### src/rtl/iob_native_rr_arbiter_pkg.sv
// Shared types and helpers for the native round-robin arbiter.
// Provides the FSM state encoding and the pointer-width calculation.
package iob_native_rr_arbiter_pkg;

    typedef enum logic {
        ST_IDLE = 1'b0,
        ST_BUSY = 1'b1
    } arb_state_t;

    // A single requester still needs a one-bit pointer so every port has a legal width.
    function automatic int ptr_width(input int n);
        return (n > 1) ? $clog2(n) : 1;
    endfunction

endpackage

### src/rtl/iob_rr_prio_enc.sv
// Rotating priority encoder: finds the first set request after ptr, with wrap-around.
// Purely combinational; the caller owns the pointer register.
module iob_rr_prio_enc #(
    parameter int N     = 2,
    parameter int PTR_W = 1
) (
    input  logic [N-1:0]     req,
    input  logic [PTR_W-1:0] ptr,
    output logic [N-1:0]     onehot,
    output logic [PTR_W-1:0] idx,
    output logic             any
);

    logic [PTR_W-1:0] cand;

    // Visit ptr+1 .. ptr+N so the previous winner is considered last.
    always_comb begin
        onehot = '0;
        idx    = '0;
        any    = 1'b0;
        cand   = '0;
        for (int k = 1; k <= N; k++) begin
            cand = PTR_W'((int'(ptr) + k) % N);
            if (!any && req[cand]) begin
                any          = 1'b1;
                onehot[cand] = 1'b1;
                idx          = cand;
            end
        end
    end

endmodule

### src/rtl/iob_native_rr_arbiter.sv
// Round-robin arbiter sharing one native slave port among N_MASTERS requesters.
// One request is latched at a time and held on the slave side until s_ready.
module iob_native_rr_arbiter
    import iob_native_rr_arbiter_pkg::*;
#(
    parameter int N_MASTERS = 2,
    parameter int ADDR_W    = 32,
    parameter int DATA_W    = 32
) (
    input  logic                            clk,
    input  logic                            rst_n,
    input  logic [N_MASTERS-1:0]            m_valid,
    input  logic [N_MASTERS*ADDR_W-1:0]     m_addr,
    input  logic [N_MASTERS*DATA_W-1:0]     m_wdata,
    input  logic [N_MASTERS*DATA_W/8-1:0]   m_wstrb,
    output logic [DATA_W-1:0]               m_rdata,
    output logic [N_MASTERS-1:0]            m_ready,
    output logic                            s_valid,
    output logic [ADDR_W-1:0]               s_addr,
    output logic [DATA_W-1:0]               s_wdata,
    output logic [DATA_W/8-1:0]             s_wstrb,
    input  logic [DATA_W-1:0]               s_rdata,
    input  logic                            s_ready,
    output logic [N_MASTERS-1:0]            grant,
    output logic                            busy
);

    localparam int PTR_W  = ptr_width(N_MASTERS);
    localparam int STRB_W = DATA_W / 8;

    arb_state_t state_q;
    arb_state_t state_d;

    logic [PTR_W-1:0]     ptr_q;
    logic [N_MASTERS-1:0] win_onehot;
    logic [PTR_W-1:0]     win_idx;
    logic                 win_any;
    logic [ADDR_W-1:0]    win_addr;
    logic [DATA_W-1:0]    win_wdata;
    logic [STRB_W-1:0]    win_wstrb;

    iob_rr_prio_enc #(
        .N     (N_MASTERS),
        .PTR_W (PTR_W)
    ) u_prio_enc (
        .req    (m_valid),
        .ptr    (ptr_q),
        .onehot (win_onehot),
        .idx    (win_idx),
        .any    (win_any)
    );

    always_comb begin
        win_addr  = m_addr[win_idx*ADDR_W +: ADDR_W];
        win_wdata = m_wdata[win_idx*DATA_W +: DATA_W];
        win_wstrb = m_wstrb[win_idx*STRB_W +: STRB_W];
    end

    always_ff @(posedge clk or negedge rst_n) begin
        if (!rst_n) begin
            state_q <= ST_IDLE;
        end else begin
            state_q <= state_d;
        end
    end

    always_comb begin
        state_d = state_q;
        case (state_q)
            ST_IDLE: if (win_any) state_d = ST_BUSY;
            ST_BUSY: if (s_ready) state_d = ST_IDLE;
            default: state_d = ST_IDLE;
        endcase
    end

    // Requests are captured only from IDLE; requester inputs are ignored while BUSY.
    always_ff @(posedge clk or negedge rst_n) begin
        if (!rst_n) begin
            ptr_q   <= PTR_W'(N_MASTERS - 1);
            grant   <= '0;
            s_addr  <= '0;
            s_wdata <= '0;
            s_wstrb <= '0;
        end else if (state_q == ST_IDLE) begin
            if (win_any) begin
                ptr_q   <= win_idx;
                grant   <= win_onehot;
                s_addr  <= win_addr;
                s_wdata <= win_wdata;
                s_wstrb <= win_wstrb;
            end
        end else if (s_ready) begin
            grant <= '0;
        end
    end

    always_comb begin
        busy    = (state_q == ST_BUSY);
        s_valid = (state_q == ST_BUSY);
        m_ready = '0;
        if (state_q == ST_BUSY && s_ready) begin
            m_ready = grant;
        end
    end

    assign m_rdata = s_rdata;

endmodule

### config.mk
export PLATFORM = asap7
export DESIGN_NAME = iob_native_rr_arbiter
export DESIGN_NICKNAME = d
export VERILOG_FILES = /design/src/rtl/iob_native_rr_arbiter_pkg.sv /design/src/rtl/iob_rr_prio_enc.sv /design/src/rtl/iob_native_rr_arbiter.sv
export SDC_FILE = /design/constraint.sdc
export NUM_CORES = 1
export LEC_CHECK = 0
export ABC_AREA = 1
export ABC_CLOCK_PERIOD_IN_PS = 430
export BUFFER_PORTS_ARGS = -buffer_cell BUFx2_ASAP7_75t_R
export CELL_PAD_IN_SITES_DETAIL_PLACEMENT = 2
export CELL_PAD_IN_SITES_GLOBAL_PLACEMENT = 2
export CORE_MARGIN = 1.5
export CORE_UTILIZATION = 30
export CORNER = BC
export DETAILED_ROUTE_END_ITERATION = 8
export GPL_ROUTABILITY_DRIVEN = 0
export GPL_TIMING_DRIVEN = 0
export PLACE_DENSITY = 0.95
export SYNTH_ARGS = -nofsm -noshare
export SYNTH_HDL_FRONTEND = slang
export SYNTH_SLANG_ARGS = --single-unit
### constraint.sdc
# times in ps, capacitances in fF
create_clock -name clk -period 430 [get_ports clk]
set_clock_uncertainty 15 [all_clocks]
set_input_delay 86 -clock clk [delete_from_list [all_inputs] [get_ports clk]]
set_output_delay 86 -clock clk [all_outputs]
set_load 2 [all_outputs]
==> impl_metrics.tcl, run 1 <==
set metrics [dict create \
    fin_setup_tns_ps 0 \
    synth.distinct_cells 15 \
    die_y_microns 18.0 \
    nNetsFinal 1003 \
    cp_num_buf_inv 2 \
    clk_root_buffer_cell "BUFx4" \
    synth.top_cells.by_area "DFFASRHQNx1, OAI21x1, AOI21x1, NAND2x1, BUFx2" \
    synth.most_common_cell "OAI21x1" \
    yosysTopAreaCell "DFFASRHQNx1" \
    grt_pass1_wl_mm 3.43 \
    drv_slew 0 \
    dr.pass1.iters 4 \
    crit_type "flop to primary output" \
    placed_cells 929 \
    synth_top_area_frac 0.405 \
    arrival_ps 182 \
    stdcell_count 945 \
    cts_resized 0 \
    fmax_mhz 3530 \
    synthArstFlopShare 1.00 \
    hold_path_class "input port to flop" \
    cp.required_ps 329 \
    cts_num_sinks 72 \
    cts_buffers 9 \
    avgSynthCellArea_sq_um 0.134 \
    grt_max_degree 73 \
    clk_latency_ps 48 \
    clockBufferDepth 2 \
    placed_area_sq_um 91.6 \
    status "finished clean" \
    synthFlopType "DFFASRHQNx1" \
    power_density_nw_per_um2 14300 \
    vias 5887 \
    core_sq_um 222 \
    drtAntennaViolNets 0 \
    layout.area.seq_sq_um 27.3 \
    rows 55 \
    worstSetupEndpointType "primary output" \
    start_util 0.304 \
    max_slew_margin 0.121 \
    cts_hold_buf 0 \
    tightest_slew_ps 281 \
    vias_per_cell 6.23 \
    final_core_util 0.421 \
    power_w 0.00134 \
    postCtsSetupBuffers 0 \
    grt_pass1_vias 6100 \
    dp_hpwl_mm 1.87 \
    period_share 0.659 \
    fin_crit_ps 283 \
    grt_overflow 0 \
    drive_gt1_frac 0.398 \
    tritoncts "built" \
    htreeDepth 3 \
    crit_family "flip-flops" \
    diodes 0 \
    rrSetupSlack_ps 228 \
    post_drt_wl_per_cell_microns 2.43 \
    multi_input_area_sq_um 31.1 \
    die_w_microns 18.0 \
    setup_viol 0 \
    finalHoldViolCount 0 \
    crit_slowest_cell "DFFASRHQNx1" \
    synth_common_cells "OAI21x1, INVx1, DFFASRHQNx1, NAND2x1, AOI21x1" \
    cap_viol_max_count 0 \
    p_leak_nw 40.5 \
    seq_area_frac_synth 0.405 \
    yosys_warnings 1 \
    fill_cells 1466 \
    worst_setup_path_start_kind "flop" \
    rsz0062_at_grt "false" \
    io_buffers 245 \
    drtIter0Drc 65 \
    wl_mm 2.30 \
    clk_pin_slew_ps 19 \
    irDropWorstVdd_uv 3660 \
    path_cells "INVx1 -> NAND2x1 -> NOR2x1 -> BUFx2" \
    grt_util_all_layers 0.0854 \
    die-area_sq_um 324 \
    drc_errors 0 \
    io_pins 279 \
    area_growth_pct 38.6 \
    ys_seq_elements 72 \
    synth_cells 503 \
    netlist_area_sq_um 67.4 \
    fin_area_sq_um 93.4 \
    cpPeakStageDelay_ps 57 \
    cp_max_fo 4 \
]
registers in the layout, summed over array words and instances, names as in the netlist:
| signal | count |
|---|---|
| s_wdata | 32 |
| s_wstrb | 4 |
| grant | 2 |
| ptr_q | 1 |
| busy | 1 |
| s_addr | 32 |
metrics by stage:
step	hold slack (ps)	worst slack, ps
after floorplan	25.2	212
after global placement	28.9	183
after detailed placement	29.0	182
after CTS	26.5	144
after global routing	26.0	138
final	29.0	147
metal layers:
layer	routed length [microns]	vias to the layer above	track usage
M4	284	184	0.0520
M7	0	-	0
M3	997	444	0.157
M2	766	3098	0.160
M5	247	0	0.0549
M1	-	2161	-
M6	0	0	0
where the power goes:
| group | switching [W] | internal (W) | total, W |
|---|---|---|---|
| logic | 0.000444 | 0.000273 | 0.000717 |
| registers | 0.0000365 | 0.000391 | 0.000428 |
| clock network | 0.000104 | 0.0000886 | 0.000192 |
| total | 0.000584 | 0.000753 | 0.00134 |
cells by family after synthesis:
group                  count (synthesis)  synth area share
AND/OR/NAND/NOR                       75            0.0973
flip-flops                            72             0.405
other                                  1          0.000649
buffers and inverters                144             0.133
AO/OA/AOI/OAI                        211             0.365
layout make-up:
class | count | area share
Tap cell | 110 | 0.0343
Inverter | 74 | 0.0350
Multi-Input combinational cell | 286 | 0.333
Timing Repair Buffer | 245 | 0.191
Tie cell | 72 | 0.0337
Clock inverter | 5 | 0.00468
Buffer | 70 | 0.0609
Clock buffer | 11 | 0.0148
Sequential cell | 72 | 0.292
layout by cell type, fill, tap and decap left out:
cell type | synthesis | routed
BUFx12 | 0 | 2
INVx4 | 0 | 3
OAI21x1 | 140 | 140
BUFx4f | 1 | 1
BUFx12f | 1 | 1
BUFx6f | 4 | 4
BUFx3 | 4 | 4
AOI21x1 | 68 | 68
INVx5 | 0 | 1
DFFASRHQNx1 | 72 | 72
NOR2x1 | 3 | 3
INVx1 | 73 | 73
BUFx4 | 0 | 9
AO21x1 | 2 | 2
OAI22x1 | 1 | 1
INVx3 | 1 | 2
TIEHIx1 | 1 | 72
BUFx2 | 60 | 305
NAND2x1 | 72 | 72
final timing paths:
path | from | to | cells after the start
min in group asynchronous | rst_n | s_wdata[11] | 1
worst min register to register | grant[1] | grant[1] | 1
worst max-delay path | busy | m_ready[1] | 4
worst min-delay path | s_ready | busy | 2
worst max register to register | ptr_q | s_addr[14] | 6
max in group asynchronous | rst_n | ptr_q | 1
Note: power is estimated with default switching activity, not from simulation.
==> run 2: changes to the inputs <==
- ABC_CLOCK_PERIOD_IN_PS: 430 -> 265
- CORE_UTILIZATION: 30 -> 28
- PLACE_DENSITY: 0.95 -> 0.92
- clock period: 430 -> 265 ps (I/O delays scaled with it)
==> run 2 against run 1 <==
Clock power up 56%. Via count up 5.9%. Combinational power up 70%. Final area up 5.9%. Global-route usage up 0.64 points. Critical path depth unchanged. First-iteration DRC count up 29%.
==> impl_metrics.tcl, run 2 (synthesis gave the netlist of run 1 again) <==
set metrics [dict create \
    min-delay-start "m_wdata[40]" \
    start_util 0.283 \
    grt_overflow 0 \
    wl_mm 2.57 \
    grt_pass1_vias 6741 \
    htreeDepth 3 \
    final_cell_mix "BUFx2, OAI21x1, INVx1" \
    setup_viol 0 \
    tightest_slew_ps 262 \
    clk_root_buffer_cell "BUFx4" \
    grt_max_degree 73 \
    hold_end "s_wdata[8]" \
    nNetsFinal 1079 \
    min_path_cells 3 \
    r2r_cells 7 \
    cpPeakStageDelay_ps 57 \
    power_density_nw_per_um2 22400 \
    top_regs "s_addr: 32 flops, s_wdata: 32 flops, s_wstrb: 4 flops" \
    cts_resized 0 \
    layout.area.seq_sq_um 27.3 \
    final_common_cell "BUFx2" \
    vias 6237 \
    drtAntennaViolNets 0 \
    post_drt_wl_per_cell_microns 2.51 \
    status "finished clean" \
    area_growth_pct 46.8 \
    drc_errors 0 \
    period_share 0.930 \
    grt_util_all_layers 0.0919 \
    finalHoldViolCount 0 \
    clk_pin_slew_ps 20 \
    path_cells "INVx1 -> NAND2x1 -> NOR2x1 -> BUFx2" \
    worst_setup_path_start_kind "flop" \
    p_leak_nw 43.6 \
    vias_per_cell 6.08 \
    tritoncts "built" \
    grt_pass1_wl_mm 3.91 \
    arrival_ps 178 \
    sw_frac_of_total 0.438 \
    clockBufferDepth 2 \
    fmax_mhz 4060 \
    dr.pass1.iters 3 \
    rows 57 \
    r2r-end "s_wstrb[0]" \
    cts_buffers 9 \
    cp_max_fo 4 \
    cp.required_ps 197 \
    drv_slew 0 \
    worstSetupEndpointType "primary output" \
    io_buffers 245 \
    die-area_sq_um 343 \
    diodes 0 \
    power_w 0.00222 \
    postCtsSetupBuffers 0 \
    cts_hold_buf 76 \
    rsz0062_at_grt "false" \
    drive_gt1_frac 0.448 \
    seqPwrFrac 0.314 \
    intPower_w 0.00125 \
    cts_num_sinks 72 \
    fin_crit_ps 246 \
    p_sw_w 0.000972 \
    multi_input_area_sq_um 31.1 \
    crit_type "flop to primary output" \
    fill_cells 1633 \
    fin_setup_tns_ps 0 \
    io_pins 279 \
    core_sq_um 239 \
    power.share.clock 0.135 \
    max_slew_margin 0.183 \
    rr_startpoint "ptr_q" \
    rrSetupSlack_ps 49 \
    cap_viol_max_count 0 \
    die_y_microns 18.5 \
    dp_hpwl_mm 1.85 \
    hold_path_class "input port to flop" \
    clk_latency_ps 47 \
    drtIter0Drc 84 \
    pwr-share-comb 0.551 \
    irDropWorstVdd_uv 6130 \
    die_w_microns 18.5 \
    crit_slowest_cell "DFFASRHQNx1" \
]
run 2: worst max-delay path: cells and delay by family (launching register included):
kind,cells,cell delay (ps)
buf+inv,2,41
flops,1,57
simple gates,2,33
run 2: layer usage:
| layer | track usage | routed length (microns) | vias to the layer above |
|---|---|---|---|
| M1 | - | - | 2313 |
| M2 | 0.165 | 809 | 3307 |
| M3 | 0.189 | 1250 | 442 |
| M4 | 0.0474 | 282 | 175 |
| M5 | 0.0484 | 231 | 0 |
| M6 | 0 | 0 | 0 |
| M7 | 0 | 0 | - |
run 2: power groups by stage:
| stage | clock network (W) | logic (W) | registers [W] |
|---|---|---|---|
| 6_report | 0.000300 | 0.00122 | 0.000696 |
| 5_1_grt | 0.000316 | 0.00129 | 0.000703 |
| 4_1_cts | 0.000305 | 0.00123 | 0.000694 |
| 3_5_place_dp | 0 | 0.00118 | 0.000706 |
| 3_3_place_gp | 0 | 0.00117 | 0.000702 |
| 2_1_floorplan | 0 | 0.000808 | 0.000697 |
run 2: final cells by class:
class,instances,share of cell area
plain buffers,70,0.0574
clock buffers,12,0.0141
clock inverters,4,0.00324
inverters,74,0.0330
multi-input cells,286,0.315
flip-flops and latches,72,0.276
well taps,114,0.0336
tie cells,72,0.0318
repair buffers,321,0.236
run 2: stage by stage:
stage | std cells | worst slack [ps] | area (sq um) | utilization | hold WS (ps)
3_5_place_dp | 933 | 50.7 | 91.7 | 0.385 | 27.1
3_3_place_gp | 933 | 51.0 | 91.7 | 0.385 | 27.0
6_report | 1025 | 18.7 | 99.0 | 0.415 | 2.38
4_1_cts | 1025 | 15.6 | 99.0 | 0.415 | 0.113
5_1_grt | 1025 | 5.57 | 99.0 | 0.415 | 0.0109
2_1_floorplan | 574 | 79.9 | 70.5 | - | 12.2
run 2: worst max-delay path by stage:
stage	start	endpoint	cells after the start	slack, ps
after floorplan	m_valid[1]	s_wdata[0]	8	80
after global placement	rst_n	ptr_q	1	51
after detailed placement	m_valid[0]	s_wstrb[1]	6	51
after CTS	busy	m_ready[0]	4	16
after global routing	busy	m_ready[1]	4	6
final	busy	m_ready[1]	4	19
==> run 3: changes to the inputs <==
- CORE_MARGIN: 1.5 -> 1
==> run 3 against run 2 <==
Cell count increased by 0.88%. Final area increased by 0.66%. Critical path depth unchanged. First-iteration DRC count decreased by 55%. Critical path type unchanged. Critical endpoint unchanged. Via count decreased by 0.85%.
==> impl_metrics.tcl, run 3 (synthesis gave the netlist of run 1 again) <==
set metrics [dict create \
    fin_hold_ws_ps 2.44 \
    period_share 0.933 \
    hold_path_class "input port to flop" \
    arrival_ps 179 \
    clk_root_buffer_cell "BUFx4" \
    dp_hpwl_mm 1.70 \
    cp_max_fo 4 \
    tritoncts "built" \
    vias 6184 \
    clk_latency_ps 47 \
    fin_setup_tns_ps 0 \
    startpoint "busy" \
    crit_type "flop to primary output" \
    worst_setup_path_start_kind "flop" \
    die_w_microns 17.5 \
    area_growth_pct 47.8 \
    top_regs "s_addr: 32 flops, s_wdata: 32 flops, s_wstrb: 4 flops" \
    cts_buffers 9 \
    finalHoldViolCount 0 \
    clockBufferDepth 2 \
    final_cell_mix "BUFx2, OAI21x1, INVx1" \
    dr.pass1.iters 3 \
    wl_mm 2.43 \
    nNetsFinal 1088 \
    rows 57 \
    cpPeakStageDelay_ps 56 \
    drtIter0Drc 38 \
    rrSetupSlack_ps 53 \
    finalWorstSetupSlack_ps 17.8 \
    final_core_util 0.419 \
    grt_overflow 0 \
    die-area_sq_um 307 \
    clk_pin_slew_ps 20 \
    crit_end "m_ready[1]" \
    fin_area_sq_um 99.6 \
    fmax_mhz 4050 \
    tightest_slew_ps 287 \
    fill_cells 1623 \
    p_leak_nw 44.1 \
    cts_num_sinks 72 \
    cts_hold_buf 70 \
    placed_area_sq_um 91.7 \
    die_y_microns 17.5 \
    io_buffers 245 \
    cp.required_ps 197 \
    final_common_cell "BUFx2" \
    r2r-end "s_wdata[8]" \
    worstSetupEndpointType "primary output" \
    post-place-ws_ps 52.5 \
    drv_slew 0 \
    postCtsSetupBuffers 0 \
    rr_startpoint "ptr_q" \
    r2r_cells 7 \
    htreeDepth 3 \
    diodes 0 \
    path_cells "INVx1 -> NAND2x1 -> NOR2x1 -> BUFx2" \
    grt_util_all_layers 0.0960 \
    crit_slowest_cell "DFFASRHQNx1" \
    grt_pass1_wl_mm 3.64 \
    start_util 0.284 \
    setup_viol 0 \
    irDropWorstVdd_uv 4480 \
    drtAntennaViolNets 0 \
    drive_gt1_frac 0.453 \
    grt_pass1_vias 6631 \
    cap_viol_max_count 0 \
    cts_resized 0 \
    drc_errors 0 \
    io_pins 279 \
    grt_max_degree 73 \
    post_drt_wl_per_cell_microns 2.35 \
    rsz0062_at_grt "false" \
    fin_crit_ps 247 \
    vias_per_cell 5.98 \
    max_slew_margin 0.104 \
    core_sq_um 238 \
    status "finished clean" \
    power_density_nw_per_um2 22100 \
]
[run 3: changes by cell type in the layout (fill, tap and decap cells not counted), sizes merged]
cell  previous run  this run
BUF            403       412
[run 3: layout make-up]
cell class / instances / area (sq um) / share of cell area
multi-input cells: 286 / 31.1 / 0.313
plain buffers: 70 / 5.69 / 0.0571
inverters: 74 / 3.27 / 0.0328
clock buffers: 12 / 1.40 / 0.0140
tie cells: 72 / 3.15 / 0.0316
well taps: 114 / 3.32 / 0.0334
repair buffers: 330 / 24.1 / 0.241
flip-flops and latches: 72 / 27.3 / 0.274
clock inverters: 4 / 0.321 / 0.00322
[run 3: how the worst min path moves through the flow]
stage	start	slack, ps	cells after the start	end
2_1_floorplan	rst_n	12	0	ptr_q
3_3_place_gp	grant[1]	27	1	grant[1]
3_5_place_dp	grant[1]	27	1	grant[1]
4_1_cts	m_addr[46]	0.06	3	s_addr[14]
5_1_grt	m_addr[40]	0.1	3	s_addr[8]
6_report	m_addr[51]	2	3	s_addr[19]
[run 3: critical path: cells and delay by family (launching register included)]
family	cells	cell delay (ps)
buffers and inverters	2	41
AND/OR/NAND/NOR	2	33
flip-flops	1	56
[run 3: routing by layer]
layer / global-route usage / vias up / wire [microns]
M1: - / 2331 / -
M2: 0.186 / 3284 / 831
M3: 0.198 / 395 / 1180
M4: 0.0473 / 170 / 244
M5: 0.0400 / 2 / 171
M6: 0 / 2 / 0
M7: 0 / - / 0
[run 3: power breakdown]
group          switching, W  internal (W)
logic              0.000740      0.000465
clock network      0.000162      0.000137
registers         0.0000606      0.000635
[run 3: stage by stage]
stage	cells	power, W
after detailed placement	933	0.00188
after global placement	933	0.00186
final	1034	0.00220
after global routing	1034	0.00229
after CTS	1019	0.00220
after floorplan	574	0.00151
